## src/rtl/prio_arb_enc.sv

```systemverilog
// Registered N-way priority encoder / arbiter with fixed-priority or round-robin
// selection, presenting a sticky grant that is released by a valid/ack handshake.
//
// Handshake: a grant is offered while gnt_valid = 1 and completes on the edge where
// gnt_ack = 1; gnt_ack is ignored while gnt_valid = 0. The grant is held unchanged
// until that completing edge.
module prio_arb_enc #(
    parameter int N    = 8,
    parameter int IDXW = 3
) (
    input  logic            clk,
    input  logic            rst,
    input  logic [N-1:0]    req,
    input  logic            mode,
    input  logic            gnt_ack,
    output logic            gnt_valid,
    output logic [IDXW-1:0] gnt_idx,
    output logic [N-1:0]    gnt_onehot,
    output logic [IDXW-1:0] ptr
);

    localparam logic            S_IDLE  = 1'b0;
    localparam logic            S_GRANT = 1'b1;
    localparam logic [IDXW-1:0] PTR_RST = IDXW'(N - 1);
    localparam logic [N-1:0]    ONE     = {{(N-1){1'b0}}, 1'b1};

    logic            state;
    logic [IDXW-1:0] ptr_next;
    logic [IDXW-1:0] arb_ptr;
    logic [IDXW-1:0] win;
    logic [N-1:0]    win_onehot;

    // Scan candidates in priority order; the first requesting index wins.
    function automatic logic [IDXW-1:0] arbitrate(
        input logic [N-1:0]    r,
        input logic [IDXW-1:0] p,
        input logic            m
    );
        logic [IDXW-1:0] sel;
        logic [IDXW-1:0] cand;
        logic            found;
        int              j;
        sel   = '0;
        found = 1'b0;
        for (int k = 0; k < N; k++) begin
            if (m) begin
                j = int'(p) - k;
                if (j < 0) j = j + N;
            end else begin
                j = N - 1 - k;
            end
            cand = IDXW'(j);
            if (!found && r[cand]) begin
                sel   = cand;
                found = 1'b1;
            end
        end
        return sel;
    endfunction

    // In GRANT the only arbitration instant is the ack cycle, which uses the
    // pointer as it will be after this grant is served.
    always_comb begin
        ptr_next = ptr;
        if (mode) begin
            ptr_next = (gnt_idx == '0) ? PTR_RST : gnt_idx - IDXW'(1);
        end
        arb_ptr    = (state == S_GRANT) ? ptr_next : ptr;
        win        = arbitrate(req, arb_ptr, mode);
        win_onehot = ONE << win;
    end

    always_ff @(posedge clk) begin
        if (rst) begin
            state      <= S_IDLE;
            gnt_valid  <= 1'b0;
            gnt_idx    <= '0;
            gnt_onehot <= '0;
            ptr        <= PTR_RST;
        end else begin
            case (state)
                S_IDLE: begin
                    if (req != '0) begin
                        state      <= S_GRANT;
                        gnt_valid  <= 1'b1;
                        gnt_idx    <= win;
                        gnt_onehot <= win_onehot;
                    end else begin
                        gnt_valid  <= 1'b0;
                        gnt_onehot <= '0;
                    end
                end
                S_GRANT: begin
                    if (gnt_ack) begin
                        ptr <= ptr_next;
                        if (req != '0) begin
                            gnt_idx    <= win;
                            gnt_onehot <= win_onehot;
                        end else begin
                            state      <= S_IDLE;
                            gnt_valid  <= 1'b0;
                            gnt_onehot <= '0;
                        end
                    end
                end
                default: begin
                    state      <= S_IDLE;
                    gnt_valid  <= 1'b0;
                    gnt_onehot <= '0;
                end
            endcase
        end
    end

endmodule

```

## config.mk

```make
export PLATFORM = ihp-sg13g2
export DESIGN_NAME = prio_arb_enc
export DESIGN_NICKNAME = d
export VERILOG_FILES = /design/src/rtl/prio_arb_enc.sv
export SDC_FILE = /design/constraint.sdc
export NUM_CORES = 1
export LEC_CHECK = 0
export ABC_AREA = 1
export BUFFER_PORTS_ARGS = -buffer_cell sg13g2_buf_2
export CAP_MARGIN = 20
export CORE_MARGIN = 35
export CORE_UTILIZATION = 35
export DETAILED_ROUTE_END_ITERATION = 10
export HOLD_SLACK_MARGIN = 0.06
export MAX_ROUTING_LAYER = Metal4
export PLACE_DENSITY_LB_ADDON = 0.05
export SYNTH_ARGS = -nofsm -noshare
export SYNTH_HDL_FRONTEND = slang
export SYNTH_SLANG_ARGS = --single-unit
```

## constraint.sdc

```tcl
create_clock -name clk -period 1.9 [get_ports clk]
set_input_delay 0.19 -clock clk [delete_from_list [all_inputs] [get_ports clk]]
set_output_delay 0.19 -clock clk [all_outputs]
set_load 0.05 [all_outputs]
```

==> results of run 1 <==
## sequential cells by signal, indices dropped and copies added, names as in the netlist
name and count:
gnt_valid 1, gnt_onehot 8, state 1, gnt_idx 3
ptr 3
## metrics by stage
stage               utilization (%)  hold WS [ps]
floorplan                         -           249
global placement               47.3           299
detailed placement             47.3           298
CTS                            50.0           176
global route                   51.3           180
finish                         51.3           179
## worst max-delay path by stage
| stage | start | endpoint | slack, ps | depth (start not counted) |
|---|---|---|---|---|
| after floorplan | gnt_idx[0] | gnt_onehot[1] | -40 | 18 |
| after global placement | mode | gnt_onehot[3] | -200 | 20 |
| after detailed placement | mode | gnt_onehot[3] | -250 | 20 |
| after CTS | gnt_idx[0] | gnt_onehot[3] | -140 | 18 |
| after global routing | ptr[0] | gnt_onehot[3] | -430 | 20 |
| final | gnt_idx[0] | gnt_onehot[5] | -190 | 20 |
## power breakdown
| part | internal, mW | total [mW] | switching [mW] |
|---|---|---|---|
| combinational | 0.198 | 0.492 | 0.294 |
| clock | 0.108 | 0.192 | 0.0834 |
| sequential | 0.493 | 0.508 | 0.0141 |
| total | 0.800 | 1.19 | 0.391 |
## kinds of logic (layout without fill, tap and decap cells)
logic type,Yosys count,count (layout)
other,1,16
buffers and inverters,33,140
xor gates and xnor gates,1,1
DFF,16,16
and+or+nand+nor,166,166
AOI/OAI and AO/OA,29,29
## what timing repair did
action                                  CTS  global route
pin swaps                                 5            18
hold buffers                              0             0
endpoints found under the setup margin   11            11
resized for setup                         8             8
setup buffers                            13            12
## cell type report
type	instances	area, um2	share of cell area (%)
multi-input combinational	196	1720	46.4
timing repair buffer	103	824	22.2
sequential	16	793	21.4
inverter	30	167	4.50
tie	16	116	3.13
clock buffer	7	87.1	2.35
## placed cells by master, fill, tap and decap left out
master and n:
buf_1 71, nand2_1 68, buf_2 33, inv_1 28, nand3_1 24, nor2_1 22, tiehi 16, o21ai_1 15
nand2_2 14, a21oi_1 12, dfrbpq_1 11, nor2_2 8, nor2b_1 8, buf_4 5, dfrbpq_2 5, nand2b_1 4
nor3_1 4, nor2b_2 3, nand3b_1 3, nand4_1 3, inv_2 2, nor3_2 2, xnor2_1 1, nand2b_2 1
a21oi_2 1, and2_1 1, a221oi_1 1, nor4_1 1, buf_8 1
## Yosys cell counts
master	count
buf_4	2
nor2b_2	2
inv_2	2
nand3b_1	3
a221oi_1	1
nand2b_1	4
nand2b_2	1
buf_1	1
nor2b_1	9
inv_1	28
nand2_2	7
tiehi	1
nand3_1	24
o21ai_1	15
nand2_1	75
xnor2_1	1
and2_1	1
a21oi_1	12
nand4_1	3
nor2_1	26
nor2_2	4
nor4_1	1
nor3_1	6
a21oi_2	1
dfrbpq_1	16
## metal layers
layer / GRT usage (%) / routed length, um / share of wire, %
Metal5: - / 0 / 0
Metal4: 0 / 69 / 1.1
Metal3: 5.57 / 2770 / 44
Metal2: 8.22 / 3520 / 55
==> key figures, run 1 <==
Cells and area
  • Layout fillers: roughly 500
  • Layout cell share with drive strength beyond 1: between 20% and 30%
  • Fin nets: 380
  • Cell Count, Final, Fillers Out: between 300 and 400
  • Antenna Cells: 0
  • Area Overhead vs Synth: 39.5%
  • Final instance area: ~3700 um2

Clock network
  • Root buf cell: buf_4
  • CTS Buffer Depth: 2
  • Skew-Pair Late Insertion Delay: roughly 180 ps
  • TritonCTS clock tree: done
  • CTS H-Tree Depth: 2
  • Clk pin slew, worst setup/hold paths: approximately 40 ps
  • # clock sinks: 16
  • Num CTS Buffers: 5

Critical path
  • Delay-heaviest family, CP: simple AND/OR/NAND/NOR gates
  • Worst-path maximum fanout: 6
  • CP Class: register to register
  • Reg-to-Reg Start: gnt_idx[0]
  • R2r worst-path depth: 20
  • CP startpoint kind: register
  • CP Capture Type: register
  • CP required: 1960 ps
  • R2R Setup Slk: -190 ps
  • Critical Path Max Stage Delay: around 220 ps
  • CP bufs+invs: 3
  • Cell mode on critical path: nand3_1
  • Crit path DAT: ~2200 ps
  • R2r endpoint: gnt_onehot[5]
  • CP cell instances: nor2_2 > nor2b_2 > nand2_2 > nand3_1 > nand3b_1 > buf_1 > buf_1 > nand3_1 > nand2_1 > nand2_2 > a21oi_2 > nand3_1 > nor2b_2 > nand3_1 > nand3_1 > nand2_2 > buf_1 > nor3_2 > nor2b_1 > nor2_1
  • Critical Path Slowest Stage Cell: dfrbpq_2

Drt
  • Final WL: 6.36 mm
  • Wire length per cell: approximately 17 um
  • Vias/cell: slightly below 5
  • First drt pass iteration count: 4
  • # DRC: 0
  • Routed vias: 1797
  • First-iteration detailed-routing DRC count: between 80 and 90
  • Post-route antenna net violation count: 0

Global route
  • Global route overflow: 0
  • First-pass GRT wire length: ~9.6 mm
  • Initial antenna violation count: 0
  • Largest net degree at the start of global routing: 9
  • Vias in the first global route: about 1800
  • All-layer global routing usage: around 4.7%

Timing
  • Min Tclk post-route: ~2100 ps
  • Max-fanout violation count: 0
  • Slew Viols, Final: 0
  • Final period util: 110%
  • RSZ-0062 raised after global routing: true
  • Fmax achieved: ~480 MHz
  • Setup tns final: -1780 ps
  • Hold Vio Cnt, Final: 0
  • Worst-margin pin slew: between 300 and 400 ps
  • Layout Skew: around 3.7 ps
  • Final setup viols: 11
  • Max_slew headroom: between 80% and 90%
  • Final Worst Setup Slack: -193 ps

Synthesis
  • Top post-synthesis cells by area: dfrbpq_1, nand2_1, nand3_1
  • Sequential area share after synthesis: 29.5%
  • Post-Syn Area: 2660 um2
  • FF+latch count, synth: 16
  • Avg Synthesized Cell Area: approximately 11 um2
  • Synth area leader: dfrbpq_1
  • Yosys warning count: 1
  • XOR/XNOR share of the synthesized area: less than 1%
  • Post-synthesis compound-gate area fraction: between 10 and 15%
  • Synth top area share: a little under 30%
  • Simple-gate share of the synthesized area: a little over 50%
  • Netlist cell types: 25
  • Largest family of logic cells by synthesized area: simple AND/OR/NAND/NOR gates
  • Mux cell area share after synthesis: 0%
  • Cells after Synth: ~250

Power
  • Final Power: 1.19 mW
  • Pleak: around 220 nW
  • Pwr dens: between 300 and 400 nW/um2
  • Maximum vdd drop: a little over 8 mV

Floorplanning
  • Row cnt: 22
  • Well Taps: 0
  • Die W: roughly 160 um
  • Top-level port count: 27
  • Die area: ~25000 um2
  • Core ar.: ~7200 um2
  • Initial Util: between 30% and 40%
  • Die height: between 150 and 200 um

Hold path
  • Min-delay worst type: primary input to register
  • Hold Path Cell Cnt: 2
  • Hold path startpoint: rst
  • Hold EP: state

Placed design
  • Port Buffer Count: 26
  • Placement Cell Area: about 3400 um2
  • Detailed Place HPWL: about 5.3 mm
  • Placement Setup Slack: -246 ps
  • GPL Wtd Cong: roughly 0.61
  • Placed cells: ~340

Job
  • Max Cap Viol: 0

Outcome
  • Outcome: finished, violations left
  • Failing checks: negative setup slack
Power figures use the tool's default switching activity.
==> run 2, diff against run 1 <==
--- a/config.mk
+++ b/config.mk
@@ -5,7 +5,6 @@
 export SDC_FILE = /design/constraint.sdc
 export NUM_CORES = 1
 export LEC_CHECK = 0
-export ABC_AREA = 1
 export BUFFER_PORTS_ARGS = -buffer_cell sg13g2_buf_2
 export CAP_MARGIN = 20
 export CORE_MARGIN = 35
==> key figures, run 2 <==
Global route
  • Metal2 usage: 10.1% (+1.9 points)
  • Grt Metal4 use: 0% (unchanged)
  • Largest net degree at the start of global routing: 9 (unchanged)
  • Grt peak-use layer: Metal2
  • Initial antenna violation count: 0 (unchanged)
  • Global route overflow: 0 (unchanged)
  • All-layer global routing usage: 5.74% (+1.1 points)
  • GRT Metal3 Usage: 6.85% (+1.3 points)
  • First-pass GRT wire length: 14.0 mm (+45%)
  • Vias in the first global route: 2343 (+33%)

Power
  • Combinational share of power: 49.6% (+8.3 points)
  • Pint: 0.937 mW (+17%)
  • Clock power share: 13.9% (-2.2 points)
  • Power share of the sequential group: 36.5% (-6.1 points)
  • Pleak: 308 nW (+37%)
  • Pwr dens: 298 nW/um2 (-7.2%)
  • Sw power: 0.469 mW (+20%)
  • Maximum vdd drop: 3.05 mV (-62%)
  • Switching part of the total power: 33.3% (+0.49 points)
  • Final Power: 1.41 mW (+18%)

Floorplanning
  • Row cnt: 25 (+14%)
  • Initial Util: 36.5% (-0.28 points)
  • Die W: 168 um (+7.2%)
  • Top-level port count: 27 (unchanged)
  • Well Taps: 0 (unchanged)
  • Core ar.: 9300 um2 (+29%)
  • Die height: 168 um (+7.2%)
  • Die area: 28400 um2 (+15%)

Timing
  • Final setup viols: 11 (unchanged)
  • Slew Viols, Final: 0 (unchanged)
  • Hold Vio Cnt, Final: 0 (unchanged)
  • Final Worst Setup Slack: -112 ps (+81.7 ps)
  • Layout Skew: 4.51 ps (+0.784 ps)
  • Min Tclk post-route: 2010 ps (-81.7 ps)
  • Max_slew headroom: 87.8% (+1.6 points)
  • Fmax achieved: 497 MHz (+4.1%)
  • Final period util: 106% (-4.3 points)
  • RSZ-0062 raised after global routing: true
  • Worst-margin pin slew: 305 ps (-39.7 ps)
  • Max-fanout violation count: 0 (unchanged)
  • Hold WS: 280 ps (+101 ps)

Clock network
  • Clk pin slew, worst setup/hold paths: 40 ps (about the same)
  • CTS Buffer Depth: 2 (unchanged)
  • Num CTS Buffers: 5 (unchanged)
  • TritonCTS clock tree: done
  • Skew-Pair Late Insertion Delay: 180 ps (about the same)
  • # clock sinks: 16 (unchanged)
  • Root buf cell: buf_4
  • CTS H-Tree Depth: 2 (unchanged)

Cells and area
  • Commonest non-fill, non-tap cell in the layout: buf_1
  • Most frequent cells in the layout: buf_1, buf_2, o21ai_1, nand2_1, nand3_1
  • Biggest regs: gnt_onehot x8, gnt_idx x3, ptr x3
  • Antenna Cells: 0 (unchanged)
  • Largest register FFs: 8 (unchanged)
  • Layout fillers: 579 (+13%)
  • Layout cell share with drive strength beyond 1: 23.1% (+2.7 points)
  • Area Overhead vs Synth: 38.9%
  • Final core occ: 50.7% (-0.63 points)
  • Top reg by flops: gnt_onehot
  • Fin nets: 418 (+10%)

Outcome
  • Failing checks: negative setup slack
  • Outcome: finished, violations left

Placed design
  • Port Buffer Count: 26 (unchanged)
  • GPL Wtd Cong: 0.576 (-4.9%)
  • Detailed Place HPWL: 7.51 mm (+43%)

Synthesis
  • XOR/XNOR share of the synthesized area: 2.14% (+1.6 points)
  • Sequential area share after synthesis: 23.1% (-6.4 points)
  • Yosys warning count: 1 (unchanged)
  • FF+latch count, synth: 16 (unchanged)
  • Most common cell in the synthesized netlist: o21ai_1
  • Top_reg_cell synth: dfrbpq_1
  • Post-Syn Area: 3390 um2 (+28%)
  • Largest family of logic cells by synthesized area: simple AND/OR/NAND/NOR gates
  • Simple-gate share of the synthesized area: 37.7% (-14 points)
  • Top post-synthesis cells by area: dfrbpq_1, o21ai_1, mux4_1
  • Post-synthesis compound-gate area fraction: 17.6% (+7.3 points)
  • Avg Synthesized Cell Area: 13.3 um2 (+23%)
  • Synth area leader: dfrbpq_1
  • Post-synth top cells: o21ai_1, nand2_1, nand3_1, nor2_1
  • Mux cell area share after synthesis: 8.98% (+9.0 points)
  • Netlist cell types: 36 (+44%)
  • Synth top area share: 23.1% (-6.4 points)
  • Cells after Synth: 255 (+3.7%)

Drt
  • First drt pass iteration count: 4 (unchanged)
  • First-iteration detailed-routing DRC count: 127 (+46%)
  • Post-route antenna net violation count: 0 (unchanged)
  • Wire length per cell: 22.2 um (+29%)
  • Final WL: 9.04 mm (+42%)
  • # DRC: 0 (unchanged)
  • Vias/cell: 5.73 (+17%)
  • Routed vias: 2331 (+30%)

Critical path
  • Crit path DAT: 2070 ps (-90 ps)
  • CP startpoint kind: register
  • Worst-path maximum fanout: 8 (+2)
  • R2r worst-path depth: 15 (-25%)
  • R2r endpoint: gnt_onehot[3]
  • CP Capture Type: register
  • Reg-to-Reg Start: state
  • R2R Setup Slk: -110 ps (+80 ps)
  • CP Class: register to register
  • CP required: 1950 ps (about the same)

Hold path
  • Hold path startpoint: gnt_onehot[2]
  • Min-delay worst type: register to register
  • Hold EP: gnt_onehot[2]
  • Hold Path Cell Cnt: 2 (unchanged)

Job
  • Max Cap Viol: 0 (unchanged)
run 2: cell count changes after synthesis, moves of 7 or more:
cell | before | now
nor2_1 | 26 | 19
a22oi_1 | 0 | 7
nand4_1 | 3 | 13
inv_1 | 28 | 14
nand2_2 | 7 | 0
a21o_1 | 0 | 7
nand2_1 | 75 | 21
nor4_1 | 1 | 8
o21ai_1 | 15 | 27
run 2: power groups by stage:
stage | Clock [mW] | Combinational (mW) | Sequential, mW
floorplan | 0 | 0.354 | 0.570
global placement | 0 | 0.616 | 0.514
detailed placement | 0 | 0.614 | 0.515
CTS | 0.203 | 0.648 | 0.512
global route | 0.221 | 0.756 | 0.515
finish | 0.196 | 0.697 | 0.512
run 2: worst max-delay path, cell delays in order, from the launching register on:
cell and delay, ps:
dfrbpq_2 200, buf_2 100, nand2b_1 60, nand3_1 120
buf_8 120, a221oi_1 140, buf_2 120, or3_1 90
o21ai_1 70, buf_8 100, nor4_2 190, nand3_1 130
nand4_1 130, buf_1 100, nand3b_1 110, o21ai_1 100
run 2: cell type report:
cell class                 instances  area [um2]  share of cell area [%]
sequential                        16         795                    16.9
tie                               16         116                    2.46
timing repair buffer             143        1250                    26.6
clock buffer                       8        94.3                    2.00
inverter                          14        90.7                    1.93
multi-input combinational        210        2360                    50.2
run 2: what timing repair did:
action,CTS,global route
setup endpoints to repair,11,11
gates cloned,0,0
hold buffers,0,0
gates resized for setup,12,18
endpoints found under the hold margin,0,0
pin swaps,16,28
setup buffers,12,13
run 2: worst max-delay path by stage:
stage | startpoint | to | cells past startpoint
after global placement | gnt_idx[0] | gnt_onehot[3] | 12
after global routing | gnt_idx[0] | gnt_onehot[3] | 13
after floorplan | gnt_idx[1] | gnt_onehot[0] | 11
after CTS | gnt_idx[0] | gnt_onehot[1] | 11
after detailed placement | gnt_idx[0] | gnt_onehot[1] | 11
final | state | gnt_onehot[3] | 15
run 2: logic make-up (layout without fill, tap and decap cells):
group,Yosys count,count (layout)
other cells,1,16
flops,16,16
mux,11,11
buf+inv,28,165
xor+xnor,5,5
simple gates,134,134
compound gates,60,60
run 2: per-stage QoR:
step	setup slack (ps)	std cells	TNS, ps	cell area [um2]
after CTS	-127	395	-875	4510
after detailed placement	-172	376	-1460	4270
after floorplan	-64.3	270	-284	3520
after global routing	-289	407	-2740	4710
after global placement	-162	376	-1520	4270
final	-112	407	-854	4710
run 2: per-layer routing:
metal   wire, um  share of wire (%)  vias to the layer above
Metal5         0                  0                        -
Metal4       209                2.3                        0
Metal3      3900                 43                       46
Metal2      4940                 55                     1048
Metal1         -                  -                     1237
==> run 3, diff against run 2 <==
==> constraint.sdc (replaced) <==
create_clock -name clk -period 2.3 [get_ports clk]
set_input_delay 0.23 -clock clk [delete_from_list [all_inputs] [get_ports clk]]
set_output_delay 0.23 -clock clk [all_outputs]
set_load 0.05 [all_outputs]
==> key figures, run 3 (synthesis gave the netlist of run 2 again) <==
Timing
  • Final period util: 95.6% (-10 points)
  • Fmax achieved: 455 MHz (-8.5%)
  • Final setup viols: 0 (-11)
  • Hold WS: 281 ps (+0.505 ps)
  • Max-fanout violation count: 0 (unchanged)
  • Slew Viols, Final: 0 (unchanged)
  • Final Worst Setup Slack: 102 ps (+213 ps)
  • Layout Skew: 0.464 ps (-4.05 ps)
  • Worst-margin pin slew: 302 ps (-3.15 ps)
  • Min Tclk post-route: 2200 ps (+187 ps)
  • Hold Vio Cnt, Final: 0 (unchanged)
  • Max_slew headroom: 87.9% (+0.13 points)
  • Setup tns final: 0 ps (+854 ps)

Clock network
  • Clk pin slew, worst setup/hold paths: 30 ps (about the same)
  • CTS Buffer Depth: 2 (unchanged)
  • CTS H-Tree Depth: 2 (unchanged)
  • Skew-Pair Late Insertion Delay: 180 ps (about the same)
  • Root buf cell: buf_4
  • Num CTS Buffers: 5 (unchanged)
  • TritonCTS clock tree: done
  • # clock sinks: 16 (unchanged)

Placed design
  • GPL Wtd Cong: 0.576 (about the same)
  • Detailed Place HPWL: 7.05 mm (-6.2%)
  • Placement Setup Slack: 82.3 ps (+255 ps)
  • Placed cells: 314 (-16%)
  • Placement Cell Area: 3710 um2 (-13%)
  • Port Buffer Count: 26 (unchanged)

Floorplanning
  • Die area: 28400 um2 (unchanged)
  • Well Taps: 0 (unchanged)
  • Die height: 168 um (unchanged)
  • Row cnt: 25 (unchanged)
  • Core ar.: 9300 um2 (unchanged)
  • Top-level port count: 27 (unchanged)
  • Initial Util: 36.5% (unchanged)
  • Die W: 168 um (unchanged)

Hold path
  • Min-delay worst type: register to register

Critical path
  • CP Capture Type: register
  • Crit path launch: gnt_idx[0]
  • Worst setup path end: gnt_onehot[1]
  • Reg-to-Reg Start: gnt_idx[0]
  • R2r endpoint: gnt_onehot[1]
  • CP cell instances: buf_2 > xor2_1 > o21ai_1 > buf_1 > buf_1 > nor4_2 > a22oi_1 > buf_1 > and2_1 > nor3_1 > o21ai_1 > nand4_1 > nor4_2 > a21o_1
  • Critical Path Max Stage Delay: 300 ps (+100 ps)
  • CP startpoint kind: register
  • Crit path DAT: 2270 ps (+200 ps)
  • Cell mode on critical path: buf_1
  • Worst-path maximum fanout: 8 (unchanged)
  • R2r worst-path depth: 14 (-1)
  • R2R Setup Slk: 100 ps (+210 ps)
  • Critical Path Slowest Stage Cell: nand4_1
  • CP required: 2370 ps (+420 ps)
  • CP Class: register to register

Drt
  • Final WL: 8.50 mm (-6.0%)
  • # DRC: 0 (unchanged)
  • Routed vias: 2081 (-11%)
  • Wire length per cell: 25.2 um (+13%)
  • First-iteration detailed-routing DRC count: 125 (-1.6%)
  • First drt pass iteration count: 4 (unchanged)
  • Vias/cell: 6.16 (+7.5%)
  • Post-route antenna net violation count: 0 (unchanged)

Global route
  • Initial antenna violation count: 0 (unchanged)
  • GRT Metal3 Usage: 6.75% (-0.098 points)
  • All-layer global routing usage: 5.45% (-0.29 points)
  • Metal2 usage: 9.27% (-0.82 points)
  • Global route overflow: 0 (unchanged)
  • Grt Metal4 use: 0% (unchanged)
  • Vias in the first global route: 2110 (-9.9%)
  • Largest net degree at the start of global routing: 9 (unchanged)
  • Grt peak-use layer: Metal2
  • First-pass GRT wire length: 13.1 mm (-6.0%)

Cells and area
  • Final instance area: 4000 um2 (-15%)
  • Layout cell share with drive strength beyond 1: 18.3% (-4.8 points)
  • Biggest regs: gnt_onehot x8, gnt_idx x3, ptr x3
  • Top reg by flops: gnt_onehot
  • Fin nets: 352 (-16%)
  • Largest register FFs: 8 (unchanged)
  • Cell Count, Final, Fillers Out: 338 (-17%)
  • Area Overhead vs Synth: 17.9%
  • Final core occ: 43.0% (-7.7 points)
  • Commonest non-fill, non-tap cell in the layout: buf_1
  • Antenna Cells: 0 (unchanged)
  • Most frequent cells in the layout: buf_1, buf_2, o21ai_1, nand2_1, nand3_1

Power
  • Maximum vdd drop: 3.10 mV (+1.8%)
  • Final Power: 1.02 mW (-28%)
  • Pwr dens: 254 nW/um2 (-15%)
  • Pleak: 341 nW (+11%)

Outcome
  • Outcome: finished clean

Job
  • Max Cap Viol: 0 (unchanged)
## run 3: cell count changes in the layout (fill, tap and decap cells not counted), sizes merged
cell / change
buf: -69
## run 3: critical path, delay by kind of cell (launching register included)
kind,cells,cell delay [ps]
AND/OR/NAND/NOR,5,700
AO/OA/AOI/OAI,4,580
buffers and inverters,4,460
flip-flops,1,220
XOR/XNOR,1,120
## run 3: repair_timing
action	CTS	global route
gates resized for setup	0	14
hold buffers	0	0
setup buffers	0	19
setup endpoints to repair	0	11
## run 3: how the worst min path moves through the flow
stage,start,end,cells after the start
2_1_floorplan,gnt_ack,state,2
3_3_place_gp,gnt_onehot[3],gnt_onehot[3],2
3_5_place_dp,gnt_onehot[7],gnt_onehot[7],2
4_1_cts,gnt_onehot[7],gnt_onehot[7],2
5_1_grt,gnt_onehot[5],gnt_onehot[5],2
6_report,gnt_onehot[7],gnt_onehot[7],2
## run 3: area by class of cell
| type | instances | area [um2] |
|---|---|---|
| fill | 630 | 5300 |
| multi-input combinational | 210 | 2300 |
| sequential | 16 | 786 |
| timing repair buffer | 77 | 646 |
| tie | 16 | 116 |
| inverter | 14 | 78.0 |
| clock buffer | 5 | 72.6 |
## run 3: power by group
part / switching [mW] / internal [mW] / total [mW]
clock: 0.0605 / 0.0794 / 0.140
combinational: 0.269 / 0.185 / 0.454
sequential: 0.0153 / 0.408 / 0.423
## run 3: routing by layer
metal   wire, um  up-vias
Metal4       202        0
Metal3      3830       41
Metal1         -     1100
Metal5         0        -
Metal2      4470      940
